<file path="src/rtl/pc_seq_ctrl.sv">
// pc_seq_ctrl: multi-cycle fetch/decode/execute/memory sequencer for the RV32I core.
// Drives the PC-update select, the shared memory port and synchronous trap entry.
// Optional feature: define PC_SEQ_CTRL_IRQ_EN to let irq & irq_enable divert the
// first FETCH cycle into a trap with mcause 0x8000000B.
module pc_seq_ctrl #(
  parameter int unsigned MTVEC_INDIRECT = 0,
  parameter int unsigned MEM_TIMEOUT    = 0
) (
  input  logic        clk,
  input  logic        reset,
  input  logic [6:0]  inst_opcode,
  input  logic [2:0]  inst_funct3,
  input  logic        inst_bit20,
  input  logic        mem_ready,
  input  logic        irq,
  input  logic        irq_enable,
  output logic [2:0]  pc_mux_sel,
  output logic        mem_req,
  output logic        mem_we,
  output logic [1:0]  mem_addr_sel,
  output logic        ir_load,
  output logic        rf_we,
  output logic        trap_taken,
  output logic [31:0] mcause
);

  typedef enum logic [2:0] {
    S_FETCH,
    S_DECODE,
    S_EXEC,
    S_MEM,
    S_TRAP,
    S_VEC
  } state_t;

  localparam logic [7:0] TMO = 8'(MEM_TIMEOUT);

  state_t      state, state_nx;
  logic [7:0]  wait_cnt, wait_cnt_nx;
  logic [31:0] mcause_q, mcause_nx;
  logic        expire;
  logic        irq_take;
  logic        is_store;

  assign is_store = (inst_opcode == 7'b0100011);

  // This wait cycle is the one that brings the counter up to MEM_TIMEOUT.
  assign expire = (MEM_TIMEOUT != 0) && !mem_ready && (wait_cnt == TMO - 8'd1);

`ifdef PC_SEQ_CTRL_IRQ_EN
  assign irq_take = irq && irq_enable && (wait_cnt == '0);
`else
  logic unused_irq;
  assign unused_irq = irq & irq_enable;
  assign irq_take   = 1'b0;
`endif

  // Next-state, mcause capture and all control outputs; reset forces outputs low.
  always_comb begin
    state_nx     = state;
    mcause_nx    = mcause_q;
    pc_mux_sel   = '0;
    mem_req      = 1'b0;
    mem_we       = 1'b0;
    mem_addr_sel = '0;
    ir_load      = 1'b0;
    rf_we        = 1'b0;
    trap_taken   = 1'b0;
    mcause       = mcause_q;
    case (state)
      S_FETCH: begin
        if (irq_take) begin
          state_nx  = S_TRAP;
          mcause_nx = 32'h8000_000B;
        end else begin
          mem_req = 1'b1;
          if (mem_ready) begin
            ir_load  = 1'b1;
            state_nx = S_DECODE;
          end else if (expire) begin
            state_nx  = S_TRAP;
            mcause_nx = 32'd1;
          end
        end
      end
      S_DECODE: state_nx = S_EXEC;
      S_EXEC: begin
        state_nx = S_FETCH;
        case (inst_opcode)
          7'b0110111, 7'b0010111, 7'b0010011, 7'b0110011: begin
            rf_we      = 1'b1;
            pc_mux_sel = 3'd1;
          end
          7'b1101111: begin
            rf_we      = 1'b1;
            pc_mux_sel = 3'd2;
          end
          7'b1100111: begin
            rf_we      = 1'b1;
            pc_mux_sel = 3'd3;
          end
          7'b1100011: pc_mux_sel = 3'd4;
          7'b0001111: pc_mux_sel = 3'd1;
          7'b0000011, 7'b0100011: state_nx = S_MEM;
          7'b1110011: begin
            if (inst_funct3 != 3'd0) begin
              rf_we      = 1'b1;
              pc_mux_sel = 3'd1;
            end else begin
              state_nx  = S_TRAP;
              mcause_nx = inst_bit20 ? 32'd3 : 32'd11;
            end
          end
          default: begin
            state_nx  = S_TRAP;
            mcause_nx = 32'd2;
          end
        endcase
      end
      S_MEM: begin
        mem_req      = 1'b1;
        mem_addr_sel = 2'd1;
        mem_we       = is_store;
        if (mem_ready) begin
          pc_mux_sel = 3'd1;
          rf_we      = !is_store;
          state_nx   = S_FETCH;
        end else if (expire) begin
          state_nx  = S_TRAP;
          mcause_nx = is_store ? 32'd7 : 32'd5;
        end
      end
      S_TRAP: begin
        trap_taken = 1'b1;
        if (MTVEC_INDIRECT != 0) begin
          state_nx = S_VEC;
        end else begin
          pc_mux_sel = 3'd5;
          state_nx   = S_FETCH;
        end
      end
      S_VEC: begin
        mem_req      = 1'b1;
        mem_addr_sel = 2'd2;
        if (mem_ready) begin
          pc_mux_sel = 3'd6;
          state_nx   = S_FETCH;
        end else if (expire) begin
          pc_mux_sel = 3'd5;
          state_nx   = S_FETCH;
        end
      end
      default: state_nx = S_FETCH;
    endcase
    if (!reset) begin
      pc_mux_sel   = '0;
      mem_req      = 1'b0;
      mem_we       = 1'b0;
      mem_addr_sel = '0;
      ir_load      = 1'b0;
      rf_we        = 1'b0;
      trap_taken   = 1'b0;
      mcause       = '0;
    end
  end

  // Wait counter: counts unanswered request cycles, clears on ready or state change, saturates.
  always_comb begin
    wait_cnt_nx = wait_cnt;
    if ((state_nx != state) || mem_ready) begin
      wait_cnt_nx = '0;
    end else if (mem_req && (wait_cnt != '1)) begin
      wait_cnt_nx = wait_cnt + 8'd1;
    end
  end

  // State, wait counter and mcause registers with synchronous active-low reset.
  always_ff @(posedge clk) begin
    if (!reset) begin
      state    <= S_FETCH;
      wait_cnt <= '0;
      mcause_q <= '0;
    end else begin
      state    <= state_nx;
      wait_cnt <= wait_cnt_nx;
      mcause_q <= mcause_nx;
    end
  end

endmodule

</file>
<file path="config.mk">
export PLATFORM = ihp-sg13g2
export DESIGN_NAME = pc_seq_ctrl
export DESIGN_NICKNAME = d
export VERILOG_FILES = /design/src/rtl/pc_seq_ctrl.sv
export SDC_FILE = /design/constraint.sdc
export NUM_CORES = 1
export LEC_CHECK = 0
export ABC_AREA = 1
export BUFFER_PORTS_ARGS = -buffer_cell sg13g2_buf_2
export CAP_MARGIN = 10
export CORE_AREA = 24 24 87 90
export CTS_BUF_LIST = sg13g2_buf_8
export CTS_CLUSTER_DIAMETER = 150
export DETAILED_ROUTE_END_ITERATION = 10
export DIE_AREA = 0 0 111 114
export RECOVER_POWER = 100
export SYNTH_ARGS = -nofsm -noshare
export SYNTH_HDL_FRONTEND = slang
export SYNTH_SLANG_ARGS = --single-unit
</file>
<file path="constraint.sdc">
create_clock -name clk -period 0.94 [get_ports clk]
set_input_delay 0.094 -clock clk [delete_from_list [all_inputs] [get_ports clk]]
set_output_delay 0.094 -clock clk [all_outputs]
set_load 0.01 [all_outputs]
</file>
==> flow_summary_export.csv, run 1 <==
group,metric,value,unit
power,power_leakage,134,nW
place,place.gp.congestion,0.539,
power,total_power,0.887,mW
worst_hold_path,min_to,"state[0]",
grt,grt_use_total,0.0396,
yosys,yosysMostFrequentCell,"buf_1",
clock_network,cts_htree_levels,1,
sta,whs,0.217,ns
yosys,synth_area_leaders,"dfrbpq_1 24%, buf_1 17%, nand2_1 11%",
outcome,status,"finished, final reports clean",
worst_setup_path,path_max_fanout,4,
yosys,synth_cell_types,20,
place,hpwl,3.13,mm
yosys,yosys_most_used_dff,"dfrbpq_1",
sta,drv_fanout,0,
routing,wl_metal4,60,µm
worst_setup_path,regToRegEndpoint,"mcause_q[3]",
yosys,yosys_register_bits,6,
floorplan,io_pins,58,
worst_setup_path,ff2ff_setup_slack,0.08,ns
yosys,yosys_warnings,1,
worst_setup_path,crit_type,"reg2out",
clock_network,cts_buffers,3,
yosys,syn_area_per_cell,9.78,µm²
final_layout,diodes,0,
clock_network,cts_sinks,6,
floorplan,taps,0,
sta,final_max_slew_viol_count,0,
worst_setup_path,startpoint_type,"flip-flop",
sta,setup_viol,0,
worst_setup_path,cp.required,0.85,ns
place,numPortBuffers,26,
clock_network,clkLatencyLatePin,0.12,ns
clock_network,path_clk_slew,0.02,ns
floorplan,die_w,111,µm
grt,grt_max_degree,9,
clock_network,hold_buffers,0,
worst_hold_path,min-delay-start,"reset",
yosys,synth_cells,125,
final_layout,fin_nets,190,
worst_hold_path,min_path_cells,3,
yosys,synth_top_area_share,0.240,
yosys,synth_commonest_cells,"29 x buf_1, 19 x nand2_1, 15 x inv_1",
clock_network,clock-root-buffer,"buf_8",
routing,post_drt_via_cell_ratio,4.49,
sta,worst_slew_pin_slew,0.137,ns
grt,grt_pass1_vias,794,
yosys,ys_seq_area_frac,0.240,
worst_setup_path,cp.arrival,0.84,ns
final_layout,n_fill_cell,257,
routing,dr.first_iter.drc_count,33,
power,p_per_area,510,nW/µm²
worst_setup_path,reg2reg_depth,6,
routing,vias,772,
routing,route.metal3.wl,1.66,mm
routing,drt-metal2-wl,1.84,mm
final_layout,area_growth_syn_to_layout,42.3,%
sta,finalHoldViolations,0,
routing,ant_nets,0,
flow_run,maxCapViolCount,0,
sta,finClkSkew,0.000579,ns
worst_hold_path,hp-class,"in2reg",
final_layout,drive_gt1_frac,0.297,
sta,fmax,1.07,GHz
yosys,netlist_area,1220,µm²
routing,first_pass_iters,4,
grt,grt-ovfl-total,0,
floorplan,initial_core_util,0.322,
grt,grt_pass1_wl,5.25,mm
sta,slew-limit-headroom,0.945,
floorplan,rows,16,
yosys,yosysTopAreaCell,"dfrbpq_1",
floorplan,core_area,3800,µm²
routing,wl_per_cell,20.7,µm
sta,rsz0062_at_grt,"yes",
power,peakVddDrop,5010,µV
sta,final.setup.tns,0,ns
grt,antenna_found_initial,0,
clock_network,cts_tree,"built",
worst_setup_path,crit_path_end_kind,"output port",
clock_network,cts_buffer_depth,2,
sta,fin_crit_sh,0.996,
floorplan,chipHeight,114,µm
sta,period_minus_slack,0.937,ns
routing,drc_errors,0,
floorplan,die_area,12700,µm²
routing,wirelength,3.56,mm
worst_setup_path,r2r-start,"state[1]",
-- placed cells by master (no fill, tap or decap) --
cell type | Yosys | layout
dfrbpq_2 | 0 | 3
nand3_1 | 10 | 10
buf_4 | 0 | 1
nor3_2 | 1 | 4
buf_1 | 29 | 14
nor2_2 | 2 | 5
inv_2 | 1 | 1
a21oi_2 | 0 | 3
inv_4 | 1 | 2
buf_2 | 0 | 25
nand2_2 | 2 | 3
nor2_1 | 12 | 9
tiehi | 1 | 6
a21oi_1 | 10 | 7
nor3_1 | 5 | 2
and2_1 | 2 | 2
nand2b_1 | 1 | 1
nor2b_1 | 2 | 2
dfrbpq_1 | 6 | 3
o21ai_1 | 4 | 4
nand2_1 | 19 | 18
nor4_2 | 0 | 1
buf_8 | 0 | 3
tielo | 1 | 29
inv_1 | 15 | 14
-- registers in the layout (all words and copies together) (netlist names) --
register,flops
state,3
mcause_q,3
-- through the flow --
step | utilization | setup slack, ns | std cells | area (µm²)
6_report | 0.458 | 0.00348 | 172 | 1740
3_3_place_gp | 0.401 | 0.0132 | 160 | 1520
3_5_place_dp | 0.401 | -0.0196 | 160 | 1520
5_1_grt | 0.458 | -0.0994 | 172 | 1740
4_1_cts | 0.439 | -0.0158 | 168 | 1670
2_1_floorplan | - | 0.0603 | 158 | 1460
-- area by class of cell --
| cell class | instances | area [µm²] | share of cell area |
|---|---|---|---|
| clock buffers | 3 | 70.8 | 0.0407 |
| inverters | 17 | 105 | 0.0605 |
| multi-input cells | 71 | 668 | 0.384 |
| flip-flops and latches | 6 | 299 | 0.172 |
| tie cells | 35 | 254 | 0.146 |
| repair buffers | 40 | 343 | 0.197 |
-- power by group --
| part | switching, mW | internal, mW |
|---|---|---|
| registers | 0.0119 | 0.382 |
| logic | 0.120 | 0.0689 |
| clock network | 0.0702 | 0.233 |
-- how the worst max path moves through the flow --
| stage | end | depth (start not counted) | from | slack [ns] |
|---|---|---|---|---|
| after floorplan | mcause_q[0] | 6 | state[1] | 0.06 |
| after global placement | pc_mux_sel[0] | 9 | inst_opcode[3] | 0.01 |
| after detailed placement | pc_mux_sel[0] | 8 | inst_opcode[0] | -0.02 |
| after CTS | pc_mux_sel[1] | 6 | state[1] | -0.02 |
| after global routing | pc_mux_sel[1] | 6 | state[1] | -0.1 |
| final | mem_req | 7 | state[1] | 0.003 |
-- metal layers --
layer   up-vias  share of wire  global-route usage
Metal5        -              0                   0
Metal4        0          0.017                   0
Metal3       16           0.47              0.0645
Metal2      329           0.52              0.0983
Metal1      427              -                   -
-- worst max-delay path, cell delays in order (launching register included) --
cell,delay (ns)
dfrbpq_2,0.20
buf_1,0.08
nor2_2,0.04
nand2_2,0.04
buf_1,0.08
nand3_1,0.11
and2_1,0.10
buf_2,0.08
-- kinds of logic (layout without fill, tap and decap cells) --
logic type / count (synthesis) / after routing / share of synthesized area
and+or+nand+nor: 57 / 57 / 0.390
other: 2 / 35 / 0.0119
AOI/OAI and AO/OA: 14 / 14 / 0.104
buffers and inverters: 46 / 60 / 0.254
DFF: 6 / 6 / 0.240
-- timing repair --
| item | 4_1_cts | 5_1_grt |
|---|---|---|
| setup buffers | 5 | 4 |
| pin swaps | 4 | 6 |
| endpoints found under the setup margin | 7 | 11 |
| gates resized for setup | 10 | 7 |
Power figures use the tool's default switching activity.
==> run 2: changes to the inputs <==
--- a/config.mk
+++ b/config.mk
@@ -5,7 +5,7 @@
 export SDC_FILE = /design/constraint.sdc
 export NUM_CORES = 1
 export LEC_CHECK = 0
-export ABC_AREA = 1
+export ABC_AREA = 0
 export BUFFER_PORTS_ARGS = -buffer_cell sg13g2_buf_2
 export CAP_MARGIN = 10
 export CORE_AREA = 24 24 87 90
@@ -13,7 +13,9 @@
 export CTS_CLUSTER_DIAMETER = 150
 export DETAILED_ROUTE_END_ITERATION = 10
 export DIE_AREA = 0 0 111 114
+export PLACE_DENSITY = 0.66
 export RECOVER_POWER = 100
+export REMOVE_ABC_BUFFERS = 1
 export SYNTH_ARGS = -nofsm -noshare
 export SYNTH_HDL_FRONTEND = slang
 export SYNTH_SLANG_ARGS = --single-unit
==> flow_summary_export.csv, run 2 <==
group,metric,value,unit
final_layout,final_common_cell,"tielo",
yosys,yosysTopAreaCell,"dfrbpq_1",
power,p_clk_frac,0.349,
sta,fmax,1.08,GHz
final_layout,multiInputGateArea,755,µm²
clock_network,clkLatencyLatePin,0.12,ns
floorplan,taps,0,
clock_network,cts_buffers,3,
worst_setup_path,cp.arrival,0.83,ns
yosys,ys_seq_area_frac,0.232,
sta,whs,0.197,ns
sta,period_minus_slack,0.923,ns
floorplan,core_area,3800,µm²
routing,ant_nets,0,
final_layout,n_fill_cell,245,
routing,wirelength,3.88,mm
clock_network,path_clk_slew,0.02,ns
clock_network,cts_htree_levels,1,
worst_setup_path,ff2ff_setup_slack,0.05,ns
grt,grt_use_total,0.0408,
flow_run,maxCapViolCount,0,
yosys,yosys_most_used_dff,"dfrbpq_1",
yosys,yosysMostFrequentCell,"buf_1",
sta,drv_fanout,0,
power,peakVddDrop,4920,µV
yosys,yosys_warnings,1,
floorplan,io_pins,58,
sta,finClkSkew,0.000385,ns
place,numPortBuffers,26,
sta,fin_crit_sh,0.982,
power,netSwitchingFraction,0.222,
place,hpwl,3.33,mm
worst_setup_path,crit_type,"reg2out",
clock_network,clock-root-buffer,"buf_8",
floorplan,chipHeight,114,µm
floorplan,rows,16,
grt,grt-ovfl-total,0,
sta,final.setup.tns,0,ns
power,intPower,0.683,mW
final_layout,area_growth_syn_to_layout,51.6,%
outcome,status,"finished, final reports clean",
yosys,syn_area_per_cell,10.7,µm²
yosys,synth_area_leaders,"dfrbpq_1 23%, buf_1 18%, nor2_1 8.0%",
worst_setup_path,startpoint_type,"flip-flop",
grt,grt_pass1_wl,5.45,mm
sta,finalHoldViolations,0,
grt,grt_max_degree,9,
routing,post_drt_via_cell_ratio,4.67,
sta,slew-limit-headroom,0.919,
final_layout,drive_gt1_frac,0.282,
floorplan,die_w,111,µm
power,p_seq_frac,0.416,
floorplan,initial_core_util,0.333,
yosys,synth_cell_types,26,
sta,rsz0062_at_grt,"yes",
routing,wl_per_cell,22.3,µm
power,pwr-share-comb,0.235,
worst_setup_path,regToRegEndpoint,"mcause_q[3]",
grt,grt_pass1_vias,862,
final_layout,ff_latch_area,298,µm²
clock_network,cts_sinks,6,
worst_setup_path,r2r-start,"state[1]",
worst_setup_path,cp.required,0.85,ns
worst_setup_path,crit_start,"state[1]",
worst_hold_path,hp-class,"in2reg",
routing,drc_errors,0,
power,total_power,0.879,mW
sta,final_max_slew_viol_count,0,
final_layout,diodes,0,
final_layout,top_regs,"mcause_q (3), state (3)",
final_layout,mostFrequentLayoutCells,"29 x tielo, 23 x buf_1, 22 x buf_2",
worst_setup_path,reg2reg_depth,5,
yosys,netlist_area,1270,µm²
worst_setup_path,crit_end,"pc_mux_sel[0]",
yosys,synth_cells,119,
place,place.gp.congestion,0.539,
yosys,synth_top_area_share,0.232,
routing,vias,812,
power,p_per_area,457,nW/µm²
clock_network,hold_buffers,0,
floorplan,die_area,12700,µm²
power,p_switching,0.195,mW
clock_network,cts_buffer_depth,2,
place,numPlacedInstances,165,
worst_setup_path,crit_path_end_kind,"output port",
yosys,yosys_register_bits,6,
routing,first_pass_iters,3,
final_layout,layoutNonFillerInstCount,174,
yosys,synth_commonest_cells,"31 x buf_1, 14 x nor2_1, 9 x nand2_1",
final_layout,fin_nets,192,
clock_network,cts_tree,"built",
sta,worst_slew_pin_slew,0.203,ns
sta,setup_viol,0,
worst_setup_path,path_max_fanout,4,
grt,antenna_found_initial,0,
power,power_leakage,124,nW
routing,dr.first_iter.drc_count,42,
==> run 2: changes by cell type after synthesis, sizes merged, moves of 3 or more <==
cell | previous run | this run
nand2 | 21 | 9
nand2b | 1 | 6
nand3 | 10 | 2
a21oi | 10 | 7
buf | 29 | 32
inv | 17 | 6
a22oi | 0 | 6
==> run 2: worst min-delay path by stage <==
stage / to / start / cells after the start / slack (ns)
2_1_floorplan: mcause_q[3] / inst_bit20 / 2 / 0.25
3_3_place_gp: state[1] / state[2] / 1 / 0.29
3_5_place_dp: state[1] / state[2] / 1 / 0.29
4_1_cts: mcause_q[3] / inst_bit20 / 3 / 0.19
5_1_grt: mcause_q[3] / inst_bit20 / 3 / 0.21
6_report: mcause_q[3] / inst_bit20 / 3 / 0.20
==> run 2: per-layer routing <==
layer / vias up / GRT usage / wire length, µm / share of wire
Metal1: 447 / - / - / -
Metal2: 359 / 0.0964 / 2030 / 0.52
Metal3: 6 / 0.0702 / 1790 / 0.46
Metal4: 0 / 0 / 62 / 0.016
Metal5: - / 0 / 0 / 0
==> run 2: critical path: stages (launching register included) <==
cell and delay [ns]:
dfrbpq_2 0.19, nor2b_2 0.12, buf_1 0.09, a22oi_1 0.06, o21ai_1 0.05, and2_1 0.11, buf_2 0.09
==> run 2: final cells by class <==
class,count,share of cell area
flip-flops and latches,6,0.155
inverters,6,0.0179
tie cells,35,0.132
clock buffers,3,0.0368
repair buffers,51,0.266
multi-input cells,73,0.392
==> run 2: power groups by stage <==
| stage | combinational, mW | sequential [mW] | clock (mW) |
|---|---|---|---|
| after floorplan | 0.0906 | 0.370 | 0 |
| after global placement | 0.159 | 0.367 | 0 |
| after detailed placement | 0.163 | 0.367 | 0 |
| after CTS | 0.168 | 0.366 | 0.313 |
| after global routing | 0.231 | 0.367 | 0.328 |
| final | 0.206 | 0.366 | 0.307 |
==> run 2: logic make-up (layout without fill, tap and decap cells) <==
family / after synthesis / count (layout) / share of synthesized area
DFF: 6 / 6 / 0.232
xor gates and xnor gates: 1 / 1 / 0.0114
and+or+nand+nor: 52 / 52 / 0.368
other: 2 / 35 / 0.0114
AOI/OAI and AO/OA: 18 / 18 / 0.137
buffers and inverters: 38 / 60 / 0.212
muxes: 2 / 2 / 0.0286
==> run 2: stage by stage <==
step           utilization  setup slack [ns]  cell area [µm²]
2_1_floorplan            -            0.0522             1270
3_3_place_gp         0.434           -0.0207             1650
3_5_place_dp         0.434           -0.0584             1650
4_1_cts              0.464          -0.00398             1760
5_1_grt              0.506           -0.0332             1920
6_report             0.506            0.0174             1920
==> run 2: what timing repair did <==
item,CTS,global route
pin swaps,1,7
resized for setup,7,17
hold endpoints to repair,0,0
setup endpoints to repair,5,13
setup buffers,2,4
==> run 3: changes to the inputs <==
--- a/config.mk
+++ b/config.mk
@@ -7,7 +7,7 @@
 export LEC_CHECK = 0
 export ABC_AREA = 0
 export BUFFER_PORTS_ARGS = -buffer_cell sg13g2_buf_2
-export CAP_MARGIN = 10
+export CAP_MARGIN = 40
 export CORE_AREA = 24 24 87 90
 export CTS_BUF_LIST = sg13g2_buf_8
 export CTS_CLUSTER_DIAMETER = 150
@@ -15,7 +15,6 @@
 export DIE_AREA = 0 0 111 114
 export PLACE_DENSITY = 0.66
 export RECOVER_POWER = 100
-export REMOVE_ABC_BUFFERS = 1
 export SYNTH_ARGS = -nofsm -noshare
 export SYNTH_HDL_FRONTEND = slang
 export SYNTH_SLANG_ARGS = --single-unit
==> flow_summary_export.csv, run 3 (synthesis gave the netlist of run 2 again) <==
group,metric,value,unit
final_layout,fin_nets,194,
floorplan,rows,16,
worst_hold_path,hp-class,"in2reg",
flow_run,maxCapViolCount,0,
sta,drv_fanout,0,
final_layout,ff_latch_area,299,µm²
sta,final_max_slew_viol_count,0,
routing,first_pass_iters,4,
grt,grt-ovfl-total,0,
worst_setup_path,cp_cell_sequence,"buf_2 -> nand2b_2 -> nor3_1 -> o21ai_1 -> and2_1 -> nor4_2 -> buf_2",
sta,fmax,1.06,GHz
final_layout,drive_gt1_frac,0.284,
clock_network,cts_sinks,6,
final_layout,diodes,0,
sta,worst_slew_pin_slew,0.184,ns
final_layout,top_regs,"mcause_q (3), state (3)",
routing,wl_per_cell,22.0,µm
power,p_switching,0.201,mW
final_layout,n_fill_cell,252,
place,numPortBuffers,26,
sta,setup_viol,1,
routing,post_drt_via_cell_ratio,4.52,
floorplan,taps,0,
power,p_clk_frac,0.356,
power,power_leakage,125,nW
grt,antenna_found_initial,0,
worst_setup_path,cp.arrival,0.85,ns
sta,fin_crit_sh,1.00,
sta,whs,0.192,ns
clock_network,cts_htree_levels,1,
worst_setup_path,crit_type,"in2out",
floorplan,core_area,3800,µm²
sta,setup_ws,-0.00113,ns
routing,drc_errors,0,
sta,final.setup.tns,-0.00113,ns
power,peakVddDrop,6410,µV
clock_network,path_clk_slew,0.02,ns
sta,finalHoldViolations,0,
power,pwr-share-comb,0.224,
clock_network,clock-root-buffer,"buf_8",
routing,vias,796,
final_layout,mostFrequentLayoutCells,"29 x tielo, 26 x buf_1, 24 x buf_2",
floorplan,chipHeight,114,µm
place,numPlacedInstances,169,
outcome,violations,"setup timing",
grt,grt_pass1_wl,5.67,mm
clock_network,cts_buffers,3,
final_layout,area_growth_syn_to_layout,48.9,%
power,total_power,0.875,mW
clock_network,cts_tree,"built",
sta,finClkSkew,0.000648,ns
routing,wirelength,3.88,mm
power,intPower,0.674,mW
worst_setup_path,critPathMostFrequentCell,"buf_2",
power,netSwitchingFraction,0.230,
floorplan,io_pins,58,
worst_setup_path,cp.required,0.85,ns
worst_setup_path,crit_path_top_delay_cell,"nand2b_2",
clock_network,clkLatencyLatePin,0.12,ns
grt,grt_max_degree,9,
sta,rsz0062_at_grt,"yes",
worst_setup_path,crit_path_end_kind,"output port",
final_layout,final_common_cell,"tielo",
worst_setup_path,slowest_delay,0.12,ns
place,place_ws,-0.0579,ns
power,p_seq_frac,0.421,
routing,dr.first_iter.drc_count,61,
worst_setup_path,path_max_fanout,4,
outcome,status,"complete, but fails checks",
place,place.gp.congestion,0.537,
floorplan,initial_core_util,0.333,
floorplan,die_w,111,µm
place,hpwl,3.35,mm
power,p_per_area,463,nW/µm²
grt,grt_pass1_vias,854,
final_layout,multiInputGateArea,753,µm²
routing,ant_nets,0,
final_layout,layoutNonFillerInstCount,176,
sta,period_minus_slack,0.941,ns
floorplan,die_area,12700,µm²
worst_setup_path,startpoint_type,"input port",
sta,slew-limit-headroom,0.927,
clock_network,cts_buffer_depth,2,
grt,grt_use_total,0.0425,
## run 3: worst paths after layout
path / startpoint / to / slack (ns) / cells past startpoint
min: inst_bit20 / mcause_q[3] / 0.19 / 3
max reg2reg: state[1] / state[2] / 0.06 / 6
max: inst_opcode[3] / rf_we / -0.001 / 7
min reg2reg: state[2] / state[1] / 0.30 / 1
## run 3: cell type report
cell class / instances / share of cell area
multi-input cells: 73 / 0.399
repair buffers: 53 / 0.253
flip-flops and latches: 6 / 0.159
tie cells: 35 / 0.134
clock buffers: 3 / 0.0375
inverters: 6 / 0.0183
## run 3: through the flow
stage               area [µm²]   util
floorplan                 1510      -
finish                    1890  0.497
global placement          1680  0.442
detailed placement        1680  0.442
global route              1890  0.497
CTS                       1800  0.473
## run 3: critical path, delay by kind of cell
| kind | cells | cell delay, ns |
|---|---|---|
| AND/OR/NAND/NOR | 4 | 0.46 |
| AO/OA/AOI/OAI | 1 | 0.10 |
| buffers and inverters | 2 | 0.19 |
## run 3: what timing repair did
action / 4_1_cts / 5_1_grt
hold buffers: 0 / 0
pin swaps: 2 / 5
setup buffers: 2 / 2
endpoints found under the setup margin: 5 / 9
gates resized for setup: 10 / 13
## run 3: metal layers
layer	global-route usage	wire, µm	vias up
Metal1	-	-	453
Metal4	0	23	0
Metal3	0.0693	1730	6
Metal2	0.105	2130	337
Metal5	0	0	-
## run 3: power groups by stage
| stage | Clock (mW) | Combinational (mW) | Sequential (mW) |
|---|---|---|---|
| after detailed placement | 0 | 0.165 | 0.368 |
| final | 0.311 | 0.196 | 0.368 |
| after CTS | 0.319 | 0.172 | 0.368 |
| after global routing | 0.333 | 0.221 | 0.369 |
| after global placement | 0 | 0.161 | 0.368 |
| after floorplan | 0 | 0.125 | 0.363 |
